--- src/rtl/ticket_change_dispenser_pkg.sv ---
// Shared definitions for the ticket counter change dispenser: coin encodings,
// FSM states and the coin-value lookup.
package ticket_change_dispenser_pkg;

    // Coin codes follow the ticket counter's hopper encoding.
    typedef enum logic [2:0] {
        COIN_NONE = 3'b000,
        COIN_1    = 3'b001,
        COIN_2    = 3'b010,
        COIN_5    = 3'b101
    } coin_e;

    typedef enum logic [2:0] {
        ST_IDLE,
        ST_SELECT,
        ST_WAIT_ACK,
        ST_DONE,
        ST_FAULT
    } state_e;

    localparam logic [2:0] VAL_1 = 3'd1;
    localparam logic [2:0] VAL_2 = 3'd2;
    localparam logic [2:0] VAL_5 = 3'd5;

    function automatic logic [2:0] coin_value(input coin_e code);
        case (code)
            COIN_1:  coin_value = VAL_1;
            COIN_2:  coin_value = VAL_2;
            COIN_5:  coin_value = VAL_5;
            default: coin_value = 3'd0;
        endcase
    endfunction

endpackage

--- src/rtl/ticket_change_dispenser_select.sv ---
// Combinational largest-first coin pick, limited by what the hopper holds.
module ticket_change_dispenser_select
    import ticket_change_dispenser_pkg::*;
#(
    parameter int AMT_W = 4,
    parameter int CNT_W = 6
) (
    input  logic [AMT_W-1:0] remain,
    input  logic [CNT_W-1:0] cnt1,
    input  logic [CNT_W-1:0] cnt2,
    input  logic [CNT_W-1:0] cnt5,
    output coin_e            code,
    output logic [AMT_W-1:0] value,
    output logic             none
);

    // A coin is only offered when its value fits in remain, so remain never underflows.
    always_comb begin
        code = COIN_NONE;
        if (remain >= AMT_W'(5) && cnt5 != '0) begin
            code = COIN_5;
        end else if (remain >= AMT_W'(2) && cnt2 != '0) begin
            code = COIN_2;
        end else if (remain != '0 && cnt1 != '0) begin
            code = COIN_1;
        end
    end

    assign value = AMT_W'(coin_value(code));
    assign none  = (code == COIN_NONE);

endmodule

--- src/rtl/ticket_change_dispenser.sv ---
// Change dispenser: accepts a change amount, pays it out one coin at a time
// through the hopper handshake, and reports completion, shortfall or timeout.
module ticket_change_dispenser
    import ticket_change_dispenser_pkg::*;
#(
    parameter int AMT_W       = 4,
    parameter int CNT_W       = 6,
    parameter int ACK_TIMEOUT = 15
) (
    input  logic             clk,
    input  logic             rst,
    input  logic             req_valid,
    input  logic [AMT_W-1:0] req_amt,
    output logic             req_ready,
    input  logic             inv_load,
    input  logic [CNT_W-1:0] inv_c1,
    input  logic [CNT_W-1:0] inv_c2,
    input  logic [CNT_W-1:0] inv_c5,
    output logic [CNT_W-1:0] cnt1,
    output logic [CNT_W-1:0] cnt2,
    output logic [CNT_W-1:0] cnt5,
    output logic             coin_valid,
    output logic [2:0]       coin_code,
    input  logic             coin_ack,
    output logic             done,
    output logic             short,
    output logic [AMT_W-1:0] remain_out,
    output logic             fault,
    input  logic             fault_clr
);

    localparam int TMR_W = (ACK_TIMEOUT > 1) ? $clog2(ACK_TIMEOUT) : 1;
    localparam logic [TMR_W-1:0] TMR_LAST = TMR_W'(ACK_TIMEOUT - 1);

    state_e           state, state_nxt;
    coin_e            coin_q, coin_nxt;
    logic [AMT_W-1:0] coin_val_q, coin_val_nxt;
    logic [AMT_W-1:0] remain, remain_nxt, remain_out_nxt;
    logic [CNT_W-1:0] cnt1_nxt, cnt2_nxt, cnt5_nxt;
    logic [TMR_W-1:0] timer, timer_nxt;

    coin_e            pick_code;
    logic [AMT_W-1:0] pick_value;
    logic             pick_none;

    ticket_change_dispenser_select #(
        .AMT_W (AMT_W),
        .CNT_W (CNT_W)
    ) u_select (
        .remain (remain),
        .cnt1   (cnt1),
        .cnt2   (cnt2),
        .cnt5   (cnt5),
        .code   (pick_code),
        .value  (pick_value),
        .none   (pick_none)
    );

    // NOTE: every register is reset and updated with non-blocking assignments only.
    always_ff @(posedge clk or negedge rst) begin
        if (!rst) begin
            state      <= ST_IDLE;
            coin_q     <= COIN_NONE;
            coin_val_q <= '0;
            remain     <= '0;
            remain_out <= '0;
            cnt1       <= '0;
            cnt2       <= '0;
            cnt5       <= '0;
            timer      <= '0;
        end else begin
            state      <= state_nxt;
            coin_q     <= coin_nxt;
            coin_val_q <= coin_val_nxt;
            remain     <= remain_nxt;
            remain_out <= remain_out_nxt;
            cnt1       <= cnt1_nxt;
            cnt2       <= cnt2_nxt;
            cnt5       <= cnt5_nxt;
            timer      <= timer_nxt;
        end
    end

    // NOTE: every variable gets a hold value first, so no path can infer a latch.
    always_comb begin
        state_nxt      = state;
        coin_nxt       = coin_q;
        coin_val_nxt   = coin_val_q;
        remain_nxt     = remain;
        remain_out_nxt = remain_out;
        cnt1_nxt       = cnt1;
        cnt2_nxt       = cnt2;
        cnt5_nxt       = cnt5;
        timer_nxt      = timer;

        case (state)
            ST_IDLE: begin
                if (inv_load) begin
                    cnt1_nxt = inv_c1;
                    cnt2_nxt = inv_c2;
                    cnt5_nxt = inv_c5;
                end else if (req_valid) begin
                    remain_nxt = req_amt;
                    state_nxt  = (req_amt == '0) ? ST_DONE : ST_SELECT;
                end
            end

            ST_SELECT: begin
                if (!pick_none) begin
                    coin_nxt     = pick_code;
                    coin_val_nxt = pick_value;
                    timer_nxt    = '0;
                    state_nxt    = ST_WAIT_ACK;
                end else begin
                    state_nxt = ST_DONE;
                end
            end

            ST_WAIT_ACK: begin
                // An ack arriving on the last timeout cycle still counts.
                if (coin_ack) begin
                    remain_nxt = remain - coin_val_q;
                    case (coin_q)
                        COIN_1:  cnt1_nxt = cnt1 - CNT_W'(1);
                        COIN_2:  cnt2_nxt = cnt2 - CNT_W'(1);
                        COIN_5:  cnt5_nxt = cnt5 - CNT_W'(1);
                        default: ;
                    endcase
                    coin_nxt  = COIN_NONE;
                    state_nxt = (remain_nxt == '0) ? ST_DONE : ST_SELECT;
                end else if (timer == TMR_LAST) begin
                    coin_nxt  = COIN_NONE;
                    state_nxt = ST_FAULT;
                end else begin
                    timer_nxt = timer + TMR_W'(1);
                end
            end

            ST_DONE: state_nxt = ST_IDLE;

            ST_FAULT: begin
                if (fault_clr) state_nxt = ST_IDLE;
            end

            default: state_nxt = ST_IDLE;
        endcase

        // remain_out shows the final remain during DONE and holds it afterwards.
        if (state_nxt == ST_DONE) remain_out_nxt = remain_nxt;
    end

    // req_ready is held low while reset is asserted, like every other output.
    assign req_ready  = rst && (state == ST_IDLE) && !inv_load;
    assign coin_valid = (coin_q != COIN_NONE);
    assign coin_code  = coin_q;
    assign done       = (state == ST_DONE);
    assign short      = done && (remain != '0);
    assign fault      = (state == ST_FAULT);

endmodule

--- config.mk ---
export PLATFORM = ihp-sg13g2
export DESIGN_NAME = ticket_change_dispenser
export DESIGN_NICKNAME = d
export VERILOG_FILES = /design/src/rtl/ticket_change_dispenser_pkg.sv /design/src/rtl/ticket_change_dispenser_select.sv /design/src/rtl/ticket_change_dispenser.sv
export SDC_FILE = /design/constraint.sdc
export NUM_CORES = 1
export LEC_CHECK = 0
export ABC_AREA = 1
export CAP_MARGIN = 20
export CORE_UTILIZATION = 50
export CTS_BUF_LIST = sg13g2_buf_2
export CTS_CLUSTER_DIAMETER = 100
export CTS_CLUSTER_SIZE = 6
export DETAILED_ROUTE_END_ITERATION = 12
export DONT_BUFFER_PORTS = 1
export PLACE_DENSITY_LB_ADDON = 0.08
export RECOVER_POWER = 100
export SKIP_LAST_GASP = 1
export SLEW_MARGIN = 20
export SYNTH_ARGS = -nofsm -noshare
export SYNTH_HDL_FRONTEND = slang
export SYNTH_SLANG_ARGS = --single-unit
--- constraint.sdc ---
create_clock -name clk -period 1.2 [get_ports clk]
set_clock_uncertainty 0.2 [all_clocks]
set_input_delay 0.12 -clock clk [delete_from_list [all_inputs] [get_ports clk]]
set_output_delay 0.12 -clock clk [all_outputs]
set_load 0.02 [all_outputs]
==> After elaboration in Yosys (flattened, before gate mapping) <==
Index checks and enable logic that the tools add are counted.
{ "word_totals": {"ff_bits": 39, "word_cells": 99, "rom_bits": 0, "latch_bits": 0, "memories": 0, "ram_bits": 0, "inputBits": 28, "out_inout_bits": 30} }
{ "op_classes": {"n_reduce_logical": 24, "n_eq_ne": 21, "bitwise": 1, "add_sub_neg": 5, "n_lt_le_gt_ge": 2, "shift": 0, "div": 0, "n_mux": 37, "multipliers": 0} }
{ "ops": {"columns": ["operator", "count"], "rows": [
  ["6-bit two-way mux", 9],
  ["6-bit case mux with 2 select lines", 3],
  ["3-bit two-way mux", 10],
  ["4-bit two-way mux", 6],
  ["6-bit nonzero test", 3],
  ["6-bit by 1-bit subtractor with 6-bit output, second input constant", 3],
  ["4-bit case mux with 2 select lines", 2],
  ["4-bit AND reduction", 4],
  ["3-bit by 2-bit equality test with 1-bit output, second input constant", 5],
  ["3-bit case mux with 4 select lines", 1],
  ["2-bit inequality test, second input constant", 5],
  ["3-bit by 1-bit equality test with 1-bit output, second input constant", 3],
  ["3-bit equality test, second input constant", 3],
  ["3-bit case mux with 3 select lines", 1],
  ["4-bit logical NOT", 2],
  ["1-bit logical AND", 6],
  ["3-bit logical NOT", 2],
  ["2-bit by 1-bit inequality test with 1-bit output, second input constant", 3],
  ["3-bit case mux with 2 select lines", 1],
  ["4-bit by 1-bit adder with 4-bit output, second input constant", 1],
  ["4-bit equality test, second input constant", 1],
  ["4-bit by 2-bit greater-or-equal comparator with 1-bit output, second input constant", 1],
  ["4-bit by 3-bit greater-or-equal comparator with 1-bit output, second input constant", 1],
  ["2-bit two-way mux", 2],
  ["10 further kinds", 12]
]} }

==> Logic depth before layout (Yosys ltp) <==
Gate-level depths: netlist of run 1.
{ "depth": {"word_depth": 9, "depth_mapped": 12, "mapped_depth_nobuf": 12} }

==> By module <==
A second synthesis of run 1 with hierarchy kept.
{ "hier_totals": {"hier_cells": 327, "area_unflattened_um2": 4457.8} }
{ "by_module_without_submodules": {"columns": ["mod", "area_each_um2", "cells_each", "seq_area_each_um2", "instances"], "rows": [
  ["ticket_change_dispenser", 4094.9, 287, 1959.6, 1],
  ["ticket_change_dispenser_select", 362.9, 40, 0.0, 1]
]} }

==> Least setup slack after synthesis of run 1 <==
No wires, ideal clock.
{ "synth_path": {"path_kind": "register -> register", "from": "register cnt5[0]", "to": "register coin_q[0], in the netlist coin_code[0]", "setup_ps": 118, "required_ps": 882, "n_path_buf": 0, "arrival_time_ps": 980, "period_less_slack_ps": 1299, "slack_ps": -99, "stages_incl_launch_ff": 12, "path_cell_list": "dfrbpq_1 -> nor2_2 -> nand3_1 -> nor2_2 -> nand2_1 -> nand2_1 -> nand3_1 -> nand2_2 -> nand2_2 -> nand2_2 -> nand2_1 -> nand2_1"} }
{ "synth_via": {"elab_chain_cells": 6, "elab_cells_between_ends": 8, "cone_classes": "1 x eq/ne; 3 x mux; 4 x reduce/logical"} }
{ "synth_lines": {"columns": ["element", "line_no", "source"], "rows": [
  ["from (decl)", "ticket_change_dispenser.sv:21", "output logic [CNT_W-1:0] cnt5,"],
  ["from (signal assigned)", "ticket_change_dispenser.sv:79", "cnt5 <= cnt5_nxt;"],
  ["6-bit nonzero test (*)", "ticket_change_dispenser_select.sv:20", "if (remain >= AMT_W'(5) && cnt5 != '0) begin"],
  ["1-bit logical AND (*)", "ticket_change_dispenser_select.sv:20", null],
  ["3-bit two-way mux (*)", "ticket_change_dispenser_select.sv:20", null],
  ["3-bit logical NOT", "ticket_change_dispenser_select.sv:30", "assign none = (code == COIN_NONE);"],
  ["2-bit inequality test (no source line)", null, null],
  ["3-bit AND reduction (no source line)", null, null],
  ["to (signal assigned)", "ticket_change_dispenser.sv:73", "coin_q <= coin_nxt;"],
  ["to (decl)", "ticket_change_dispenser.sv:36", "coin_e coin_q, coin_nxt;"]
]} }
Mark *: on every way between the ends. The rest lies on a longest branch, timed or not. The select of a mux whose other input is x is not followed.
A chain may end at the register's enable or synchronous reset.

==> Worst setup path in the final report of run 1 <==
{ "layout_path": {"from": "register state[0]", "to": "register remain_out[2]"} }
{ "layout_via": {"elab_cells_between_ends": 12, "cone_classes": "4 x eq/ne; 7 x mux; 1 x reduce/logical"} }
{ "layout_lines": {"columns": ["element", "line_no", "source"], "rows": [
  ["from (decl)", "ticket_change_dispenser.sv:35", "state_e state, state_nxt;"],
  ["from (signal assigned)", "ticket_change_dispenser.sv:72", "state <= state_nxt;"],
  ["3-bit by 2-bit equality test with 1-bit output / 3-bit logical NOT (equally long branches)", "ticket_change_dispenser.sv:96", "case (state)"],
  ["4-bit case mux with 2 select lines (*)", "ticket_change_dispenser.sv:96", null],
  ["net remain_nxt[2]", "ticket_change_dispenser.sv:38", "logic [AMT_W-1:0] remain, remain_nxt, remain_out_nxt;"],
  ["to (signal assigned)", "ticket_change_dispenser.sv:76", "remain_out <= remain_out_nxt;"],
  ["to (decl)", "ticket_change_dispenser.sv:27", "output logic [AMT_W-1:0] remain_out,"]
]} }
The timed path passes the listed nets; every way through them passes the cells marked *.

==> impl_metrics.py, run 1 <==
metrics = {
    "detailed_routing": {
        "antenna_left": 0,
        "drtIter0Drc": 140,
        "routed_via_density": 5.542,
        "wl_per_cell_um": 21.71,
        "wl_mm": 10.49,
        "first_pass_iters": 4,
        "drc": 0,
        "vias": 2677,
    },
    "timing": {
        "finalCritPeriodShare_pct": 116.4,
        "rsz0062_at_grt": "yes",
        "max_freq_mhz": 715.7,
        "holdWs_ps": -113.6,
        "tightest_slew_ps": 530.5,
        "finalHoldViolations": 1,
        "slew_headroom_pct": 78.84,
        "setup_viol": 40,
        "slew_violations": 0,
        "fin_crit_ps": 1397,
        "drv_fanout": 1,
        "postLayoutSetupSlackWorst_ps": -197.3,
    },
    "job": {
        "max_cap_violations": 0,
    },
    "setup_path": {
        "path_max_fanout": 3,
        "arrival_ps": 1350,
        "worstSetupEndpointType": "flip-flop",
        "cp_data_required_time_ps": 1150,
        "startpoint_type": "flip-flop",
        "critPathKind": "flip-flop to flip-flop",
    },
    "final_layout": {
        "post_route_cells_drive_above_1_share_pct": 26.50,
        "fill_cells": 338,
        "finish.utilization_pct": 78.15,
        "syn_to_final_growth_pct": 48.40,
        "nets": 507,
        "layout.cells.non_filler": 483,
        "diodes": 0,
    },
    "floorplan": {
        "die-width_um": 125.9,
        "tapCellCount": 0,
        "initial_core_util_pct": 52.66,
        "chipHeight_um": 125.9,
        "io_pins": 58,
        "coreArea_um2": 7845,
        "die-area_um2": 15850,
        "rows": 23,
    },
    "grt": {
        "grt_max_degree": 41,
        "grt_usage_pct": 8.872,
        "first_global_vias": 2537,
        "grt_pass1_wl_mm": 15.70,
        "antenna_found_initial": 0,
        "grt-ovfl-total": 0,
    },
    "synthesis": {
        "avgSynthCellArea_um2": 13.63,
        "syn_area_um2": 4131,
        "synth.distinct_cells": 23,
        "synth_seq_area_share_pct": 46.25,
        "synth-seq-cells": 39,
        "syn_inst": 303,
        "synth_nets": 331,
        "ys.flop_type": "dfrbpq_1",
        "yosysWarnings": 1,
    },
    "power_and_ir_drop": {
        "power.density_nw_per_um2": 1149,
        "ir_drop_mv": 10.87,
        "power_leakage_uw": 0.1543,
    },
    "clock_tree": {
        "clock_sinks": 39,
        "htree_levels": 3,
        "cts_buffer_depth": 2,
        "clkTransAtPathRegs_ps": 70,
        "cts-buffers-inserted": 9,
        "cts_root_buffer": "buf_2",
        "clk_latency_ps": 260,
        "tritoncts": "done",
    },
    "place": {
        "dp_cells": 417,
        "place_hpwl_mm": 7.099,
        "portBuffers": 0,
        "gp_congestion": 0.5088,
    },
    "min_path": {
        "hold_path.class": "primary input to flip-flop",
    },
    "outcome": {
        "violations": "hold timing, fanout limit, setup timing",
        "status": "complete, but fails checks",
    },
}
## repair_timing
item | in CTS | in global routing
endpoints found under the hold margin | 66 | 40
hold buffers | 25 | 2
resized for setup | 53 | 34
setup buffers | 16 | 16
pin swaps | 16 | 29
setup endpoints to repair | 41 | 43
## where the power goes
group	internal [µW]	switching, µW
Combinational	1590	2080
Sequential	2570	270
Clock	229	302
## per-layer routing
metal | share of wire, % | vias to the layer above | routed length [µm] | global-route usage (%)
Metal3 | 39 | 109 | 4065 | 12.43
Metal1 | - | 1380 | - | -
Metal2 | 55 | 1188 | 5771 | 24.60
Metal4 | 6.2 | 0 | 650 | 0
Metal5 | 0 | - | 0 | 0
## layout make-up
type / count / area [µm²] / share of cell area (%)
clock buffers: 14 / 127.0 / 2.072
inverters: 42 / 259.5 / 4.232
repair buffers: 170 / 1664 / 27.14
flip-flops and latches: 39 / 1925 / 31.40
multi-input cells: 217 / 2150 / 35.07
clock inverters: 1 / 5.443 / 0.08878
## flip-flops by register name, summed over array words and instances, names as in the netlist
register	cells
cnt1	6
cnt2	6
cnt5	6
remain	4
remain_out	4
timer	4
coin_code	3
coin_val_q	3
state	3
## worst paths after layout
kind                       cells past startpoint  slack [ps]       endpoint          from
hold / removal                                 4        -110       state[2]      coin_ack
setup reg to reg                               9        -200  remain_out[2]      state[0]
hold reg to reg                                2         130   coin_code[0]  coin_code[0]
min in group asynchronous                      2         690      remain[3]           rst
max in group asynchronous                      2          60        cnt5[1]           rst
setup / recovery                               9        -200  remain_out[2]      state[0]
## cell usage in the layout, fill, tap and decap left out
| cell | n |
|---|---|
| inv_2 | 5 |
| o21ai_1 | 39 |
| buf_1 | 115 |
| nand4_1 | 2 |
| inv_1 | 34 |
| nand2_2 | 30 |
| a21oi_1 | 13 |
| nand3b_1 | 2 |
| inv_4 | 4 |
| nor2_1 | 12 |
| nor3_1 | 2 |
| nor2_2 | 18 |
| nor2b_2 | 4 |
| nor3_2 | 8 |
| dfrbpq_1 | 31 |
| nor2b_1 | 4 |
| dlygate4sd3_1 | 26 |
| nand2b_1 | 8 |
| buf_2 | 32 |
| nand3_1 | 23 |
| buf_4 | 2 |
| nand2b_2 | 1 |
| and3_1 | 2 |
| a22oi_1 | 4 |
| a21oi_2 | 7 |
| nand2_1 | 31 |
| xnor2_1 | 3 |
| a21o_1 | 4 |
| dfrbpq_2 | 8 |
| buf_8 | 9 |
## cell usage after synthesis, types with 6 or more instances
cell,count,area (µm²)
nand3_1,23,208.7
nand2b_1,9,81.65
nor2_1,25,181.4
dfrbpq_1,39,1911
nand2_2,8,87.09
nand2_1,53,384.7
nor2b_1,6,54.43
a21oi_1,20,181.4
nor3_1,6,54.43
inv_1,37,201.4
o21ai_1,39,353.8
## kinds of logic (layout without fill, tap and decap cells)
logic type | count (synthesis) | in the layout | share of synthesized area (%)
compound gates | 67 | 67 | 15.24
buf+inv | 47 | 227 | 6.720
simple gates | 147 | 147 | 30.74
flops | 39 | 39 | 46.25
xor+xnor | 3 | 3 | 1.054
## critical path, stage by stage (launching register included)
cell and delay (ps):
dfrbpq_2 210, buf_8 80, nor3_2 120, nand2b_1 140
nor2_2 110, nor2_2 80, nand2_2 40, nand3_1 130
nand3_1 100, nand2_1 70
## metrics by stage
stage	cell area [µm²]	setup TNS, ps	total power, µW	setup WS, ps	hold slack (ps)
CTS	5864	-3840	6666	-141.0	-240.0
global placement	5006	-3204	5677	-156.7	36.08
floorplan	4150	-595.1	4524	-61.96	17.01
global route	6131	-8357	7506	-285.8	-133.0
finish	6131	-4876	7045	-197.3	-113.6
detailed placement	5006	-3587	5741	-166.4	33.27
(Power assumes the default switching activity.)
==> run 2, diff against run 1 <==
--- a/config.mk
+++ b/config.mk
@@ -5,7 +5,6 @@
 export SDC_FILE = /design/constraint.sdc
 export NUM_CORES = 1
 export LEC_CHECK = 0
-export ABC_AREA = 1
 export CAP_MARGIN = 20
 export CORE_UTILIZATION = 50
 export CTS_BUF_LIST = sg13g2_buf_2
==> run 2 against run 1 <==
Against the previous run: the flow finishes with violations (fanout limit, setup timing); hold slack improved by 160 ps; design area increased by 0.89%; non-clock buffer count decreased by 7; wire length decreased by 6.5%; die area increased by 2.6%; synthesized area increased by 3.6%; clock power about the same; sequential share of layout area decreased by 0.19 points; register-to-register slack about the same; flip-flop and latch count unchanged; clock-buffer cell count unchanged; critical endpoint unchanged; largest power group unchanged.
==> impl_metrics.py, run 2 <==
metrics = {
    "outcome": {
        "status": "complete, but fails checks",
        "violations": "fanout limit, setup timing",
    },
    "timing": {
        "drv_fanout": 1,
        "finalCritPeriodShare_pct": 117.3,
        "slew_violations": 0,
        "setup_viol": 38,
        "tightest_slew_ps": 544.1,
        "rsz0062_at_grt": "yes",
        "slew_headroom_pct": 78.30,
        "finalHoldViolations": 0,
        "fin_crit_ps": 1407,
        "holdWs_ps": 41.52,
        "max_freq_mhz": 710.6,
        "postLayoutSetupSlackWorst_ps": -207.3,
    },
    "power_and_ir_drop": {
        "power_leakage_uw": 0.1854,
        "ir_drop_mv": 13.26,
        "power.density_nw_per_um2": 1117,
        "total_power_uw": 6907,
    },
    "synthesis": {
        "syn_inst": 289,
        "synth_compound_area_share_pct": 20.97,
        "synth_simple_gate_area_share_pct": 26.82,
        "synth_top_cell_by_area": "dfrbpq_1",
        "synth.area.top_cells": "dfrbpq_1 (45%), o21ai_1 (8.9%), a21oi_1 (5.7%)",
        "yosys.cell_count.top_type": "o21ai_1",
        "syn_area_um2": 4282,
        "synth_seq_area_share_pct": 44.62,
        "synth_top_area_share_pct": 44.62,
        "yosysWarnings": 1,
        "synthMuxAreaShare_pct": 1.695,
        "synth_nets": 317,
        "avgSynthCellArea_um2": 14.82,
        "synth_comb_area_leader": "simple AND/OR/NAND/NOR gates",
        "ys.flop_type": "dfrbpq_1",
        "synth_xor_area_share_pct": 1.017,
        "synth.distinct_cells": 33,
        "synth_common_cells": "o21ai_1 (42), dfrbpq_1 (39), a21oi_1 (27)",
        "synth-seq-cells": 39,
    },
    "detailed_routing": {
        "routed_via_density": 5.642,
        "wl_metal2_mm": 5.509,
        "antenna_left": 0,
        "wl_metal3_mm": 4.221,
        "wl_mm": 9.809,
        "vias": 2567,
        "first_pass_iters": 4,
        "drc": 0,
        "drtIter0Drc": 102,
        "wl_per_cell_um": 21.56,
        "metal4_length_um": 73,
    },
    "floorplan": {
        "die-width_um": 127.5,
        "rows": 24,
        "die-area_um2": 16270,
        "initial_core_util_pct": 51.22,
        "coreArea_um2": 8361,
        "chipHeight_um": 127.5,
        "io_pins": 58,
        "tapCellCount": 0,
    },
    "final_layout": {
        "final_common_cell": "buf_1",
        "diodes": 0,
        "top_regs": "cnt1: 6 flops, cnt2: 6 flops, cnt5: 6 flops",
        "post_route_cells_drive_above_1_share_pct": 23.74,
        "syn_to_final_growth_pct": 44.45,
        "nets": 479,
        "final_cell_mix": "buf_1 (99), o21ai_1 (42), buf_2 (35)",
    },
    "grt": {
        "antenna_found_initial": 0,
        "first_global_vias": 2562,
        "grt-ovfl-total": 0,
        "grt_pass1_wl_mm": 15.62,
        "grt_usage_pct": 8.533,
        "grt_max_degree": 41,
    },
    "setup_path": {
        "cp_data_required_time_ps": 1150,
        "path_max_fanout": 4,
        "worstSetupEndpointType": "flip-flop",
        "arrival_ps": 1350,
        "startpoint_type": "flip-flop",
        "critPathKind": "flip-flop to flip-flop",
    },
    "clock_tree": {
        "tritoncts": "done",
        "cts_root_buffer": "buf_2",
        "clkTransAtPathRegs_ps": 80,
        "clk_latency_ps": 270,
        "clock_sinks": 39,
        "cts-buffers-inserted": 9,
        "cts_buffer_depth": 2,
        "htree_levels": 3,
    },
    "min_path": {
        "hold_path.class": "primary input to flip-flop",
    },
    "place": {
        "place_hpwl_mm": 7.060,
        "gp_congestion": 0.4990,
        "portBuffers": 0,
    },
    "job": {
        "max_cap_violations": 0,
    },
}
run 2: changes by cell type after synthesis, sizes merged, moves of 4 or more:
| cell | previous run | this run |
|---|---|---|
| nor4 | 0 | 6 |
| nand2 | 61 | 22 |
| or2 | 0 | 5 |
| nor3 | 10 | 14 |
| and2 | 0 | 15 |
| a21oi | 20 | 28 |
| nand3 | 23 | 10 |
| inv | 42 | 15 |
| buf | 5 | 12 |
| nor2 | 30 | 22 |
| a21o | 4 | 12 |
| mux2 | 0 | 4 |
run 2: layout make-up:
| class | count | area, µm² |
|---|---|---|
| Inverter | 15 | 81.65 |
| Clock inverter | 1 | 5.443 |
| Sequential cell | 39 | 1931 |
| Multi-Input combinational cell | 223 | 2328 |
| Clock buffer | 14 | 127.0 |
| Timing Repair Buffer | 163 | 1713 |
| Fill cell | 383 | 2175 |
run 2: repair_timing:
action / in CTS / in global routing
hold buffers: 23 / 2
setup buffers: 14 / 11
pin swaps: 33 / 25
setup endpoints to repair: 41 / 42
resized for setup: 54 / 22
hold endpoints to repair: 65 / 39
run 2: through the flow:
| step | TNS (ps) | instances | util (%) | area, µm² | setup slack, ps |
|---|---|---|---|---|---|
| 2_1_floorplan | -1503 | 289 | - | 4304 | -180.6 |
| 3_3_place_gp | -3654 | 397 | 61.26 | 5122 | -195.5 |
| 3_5_place_dp | -4894 | 397 | 61.26 | 5122 | -284.9 |
| 4_1_cts | -3835 | 448 | 71.83 | 6006 | -185.9 |
| 5_1_grt | -8298 | 455 | 73.98 | 6185 | -292.1 |
| 6_report | -5116 | 455 | 73.98 | 6185 | -207.3 |
run 2: cell families after synthesis:
family	after synthesis
buffers and inverters	27
AOI/OAI and AO/OA	91
and+or+nand+nor	125
DFF	39
xor gates and xnor gates	3
muxes	4
run 2: power by group:
group | switching [µW] | internal [µW]
clock network | 302 | 229
logic | 1840 | 1690
registers | 282 | 2560
run 2: metal layers:
| layer | vias to the layer above | track usage, % | part of all wire [%] |
|---|---|---|---|
| Metal5 | - | 0 | 0.041 |
| Metal4 | 2 | 0.02945 | 0.74 |
| Metal3 | 40 | 13.14 | 43 |
| Metal2 | 1160 | 22.03 | 56 |
| Metal1 | 1365 | - | - |
run 2: path summary, 6_finish.rpt:
check / endpoint / from / depth (start not counted) / slack, ps
hold reg to reg: coin_code[2] / coin_code[2] / 2 / 160
max in group asynchronous: cnt5[4] / rst / 2 / 60
setup reg to reg: remain_out[2] / state[2] / 7 / -210
min in group asynchronous: remain[1] / rst / 2 / 680
setup / recovery: remain_out[2] / state[2] / 7 / -210
hold / removal: state[2] / coin_ack / 6 / 40
run 2: worst max-delay path, stage by stage (launching register included):
cell and delay [ps]:
dfrbpq_2 230, or2_1 120, nor3_2 60, a221oi_1 160
o21ai_1 110, o21ai_1 120, buf_4 130, mux2_1 160
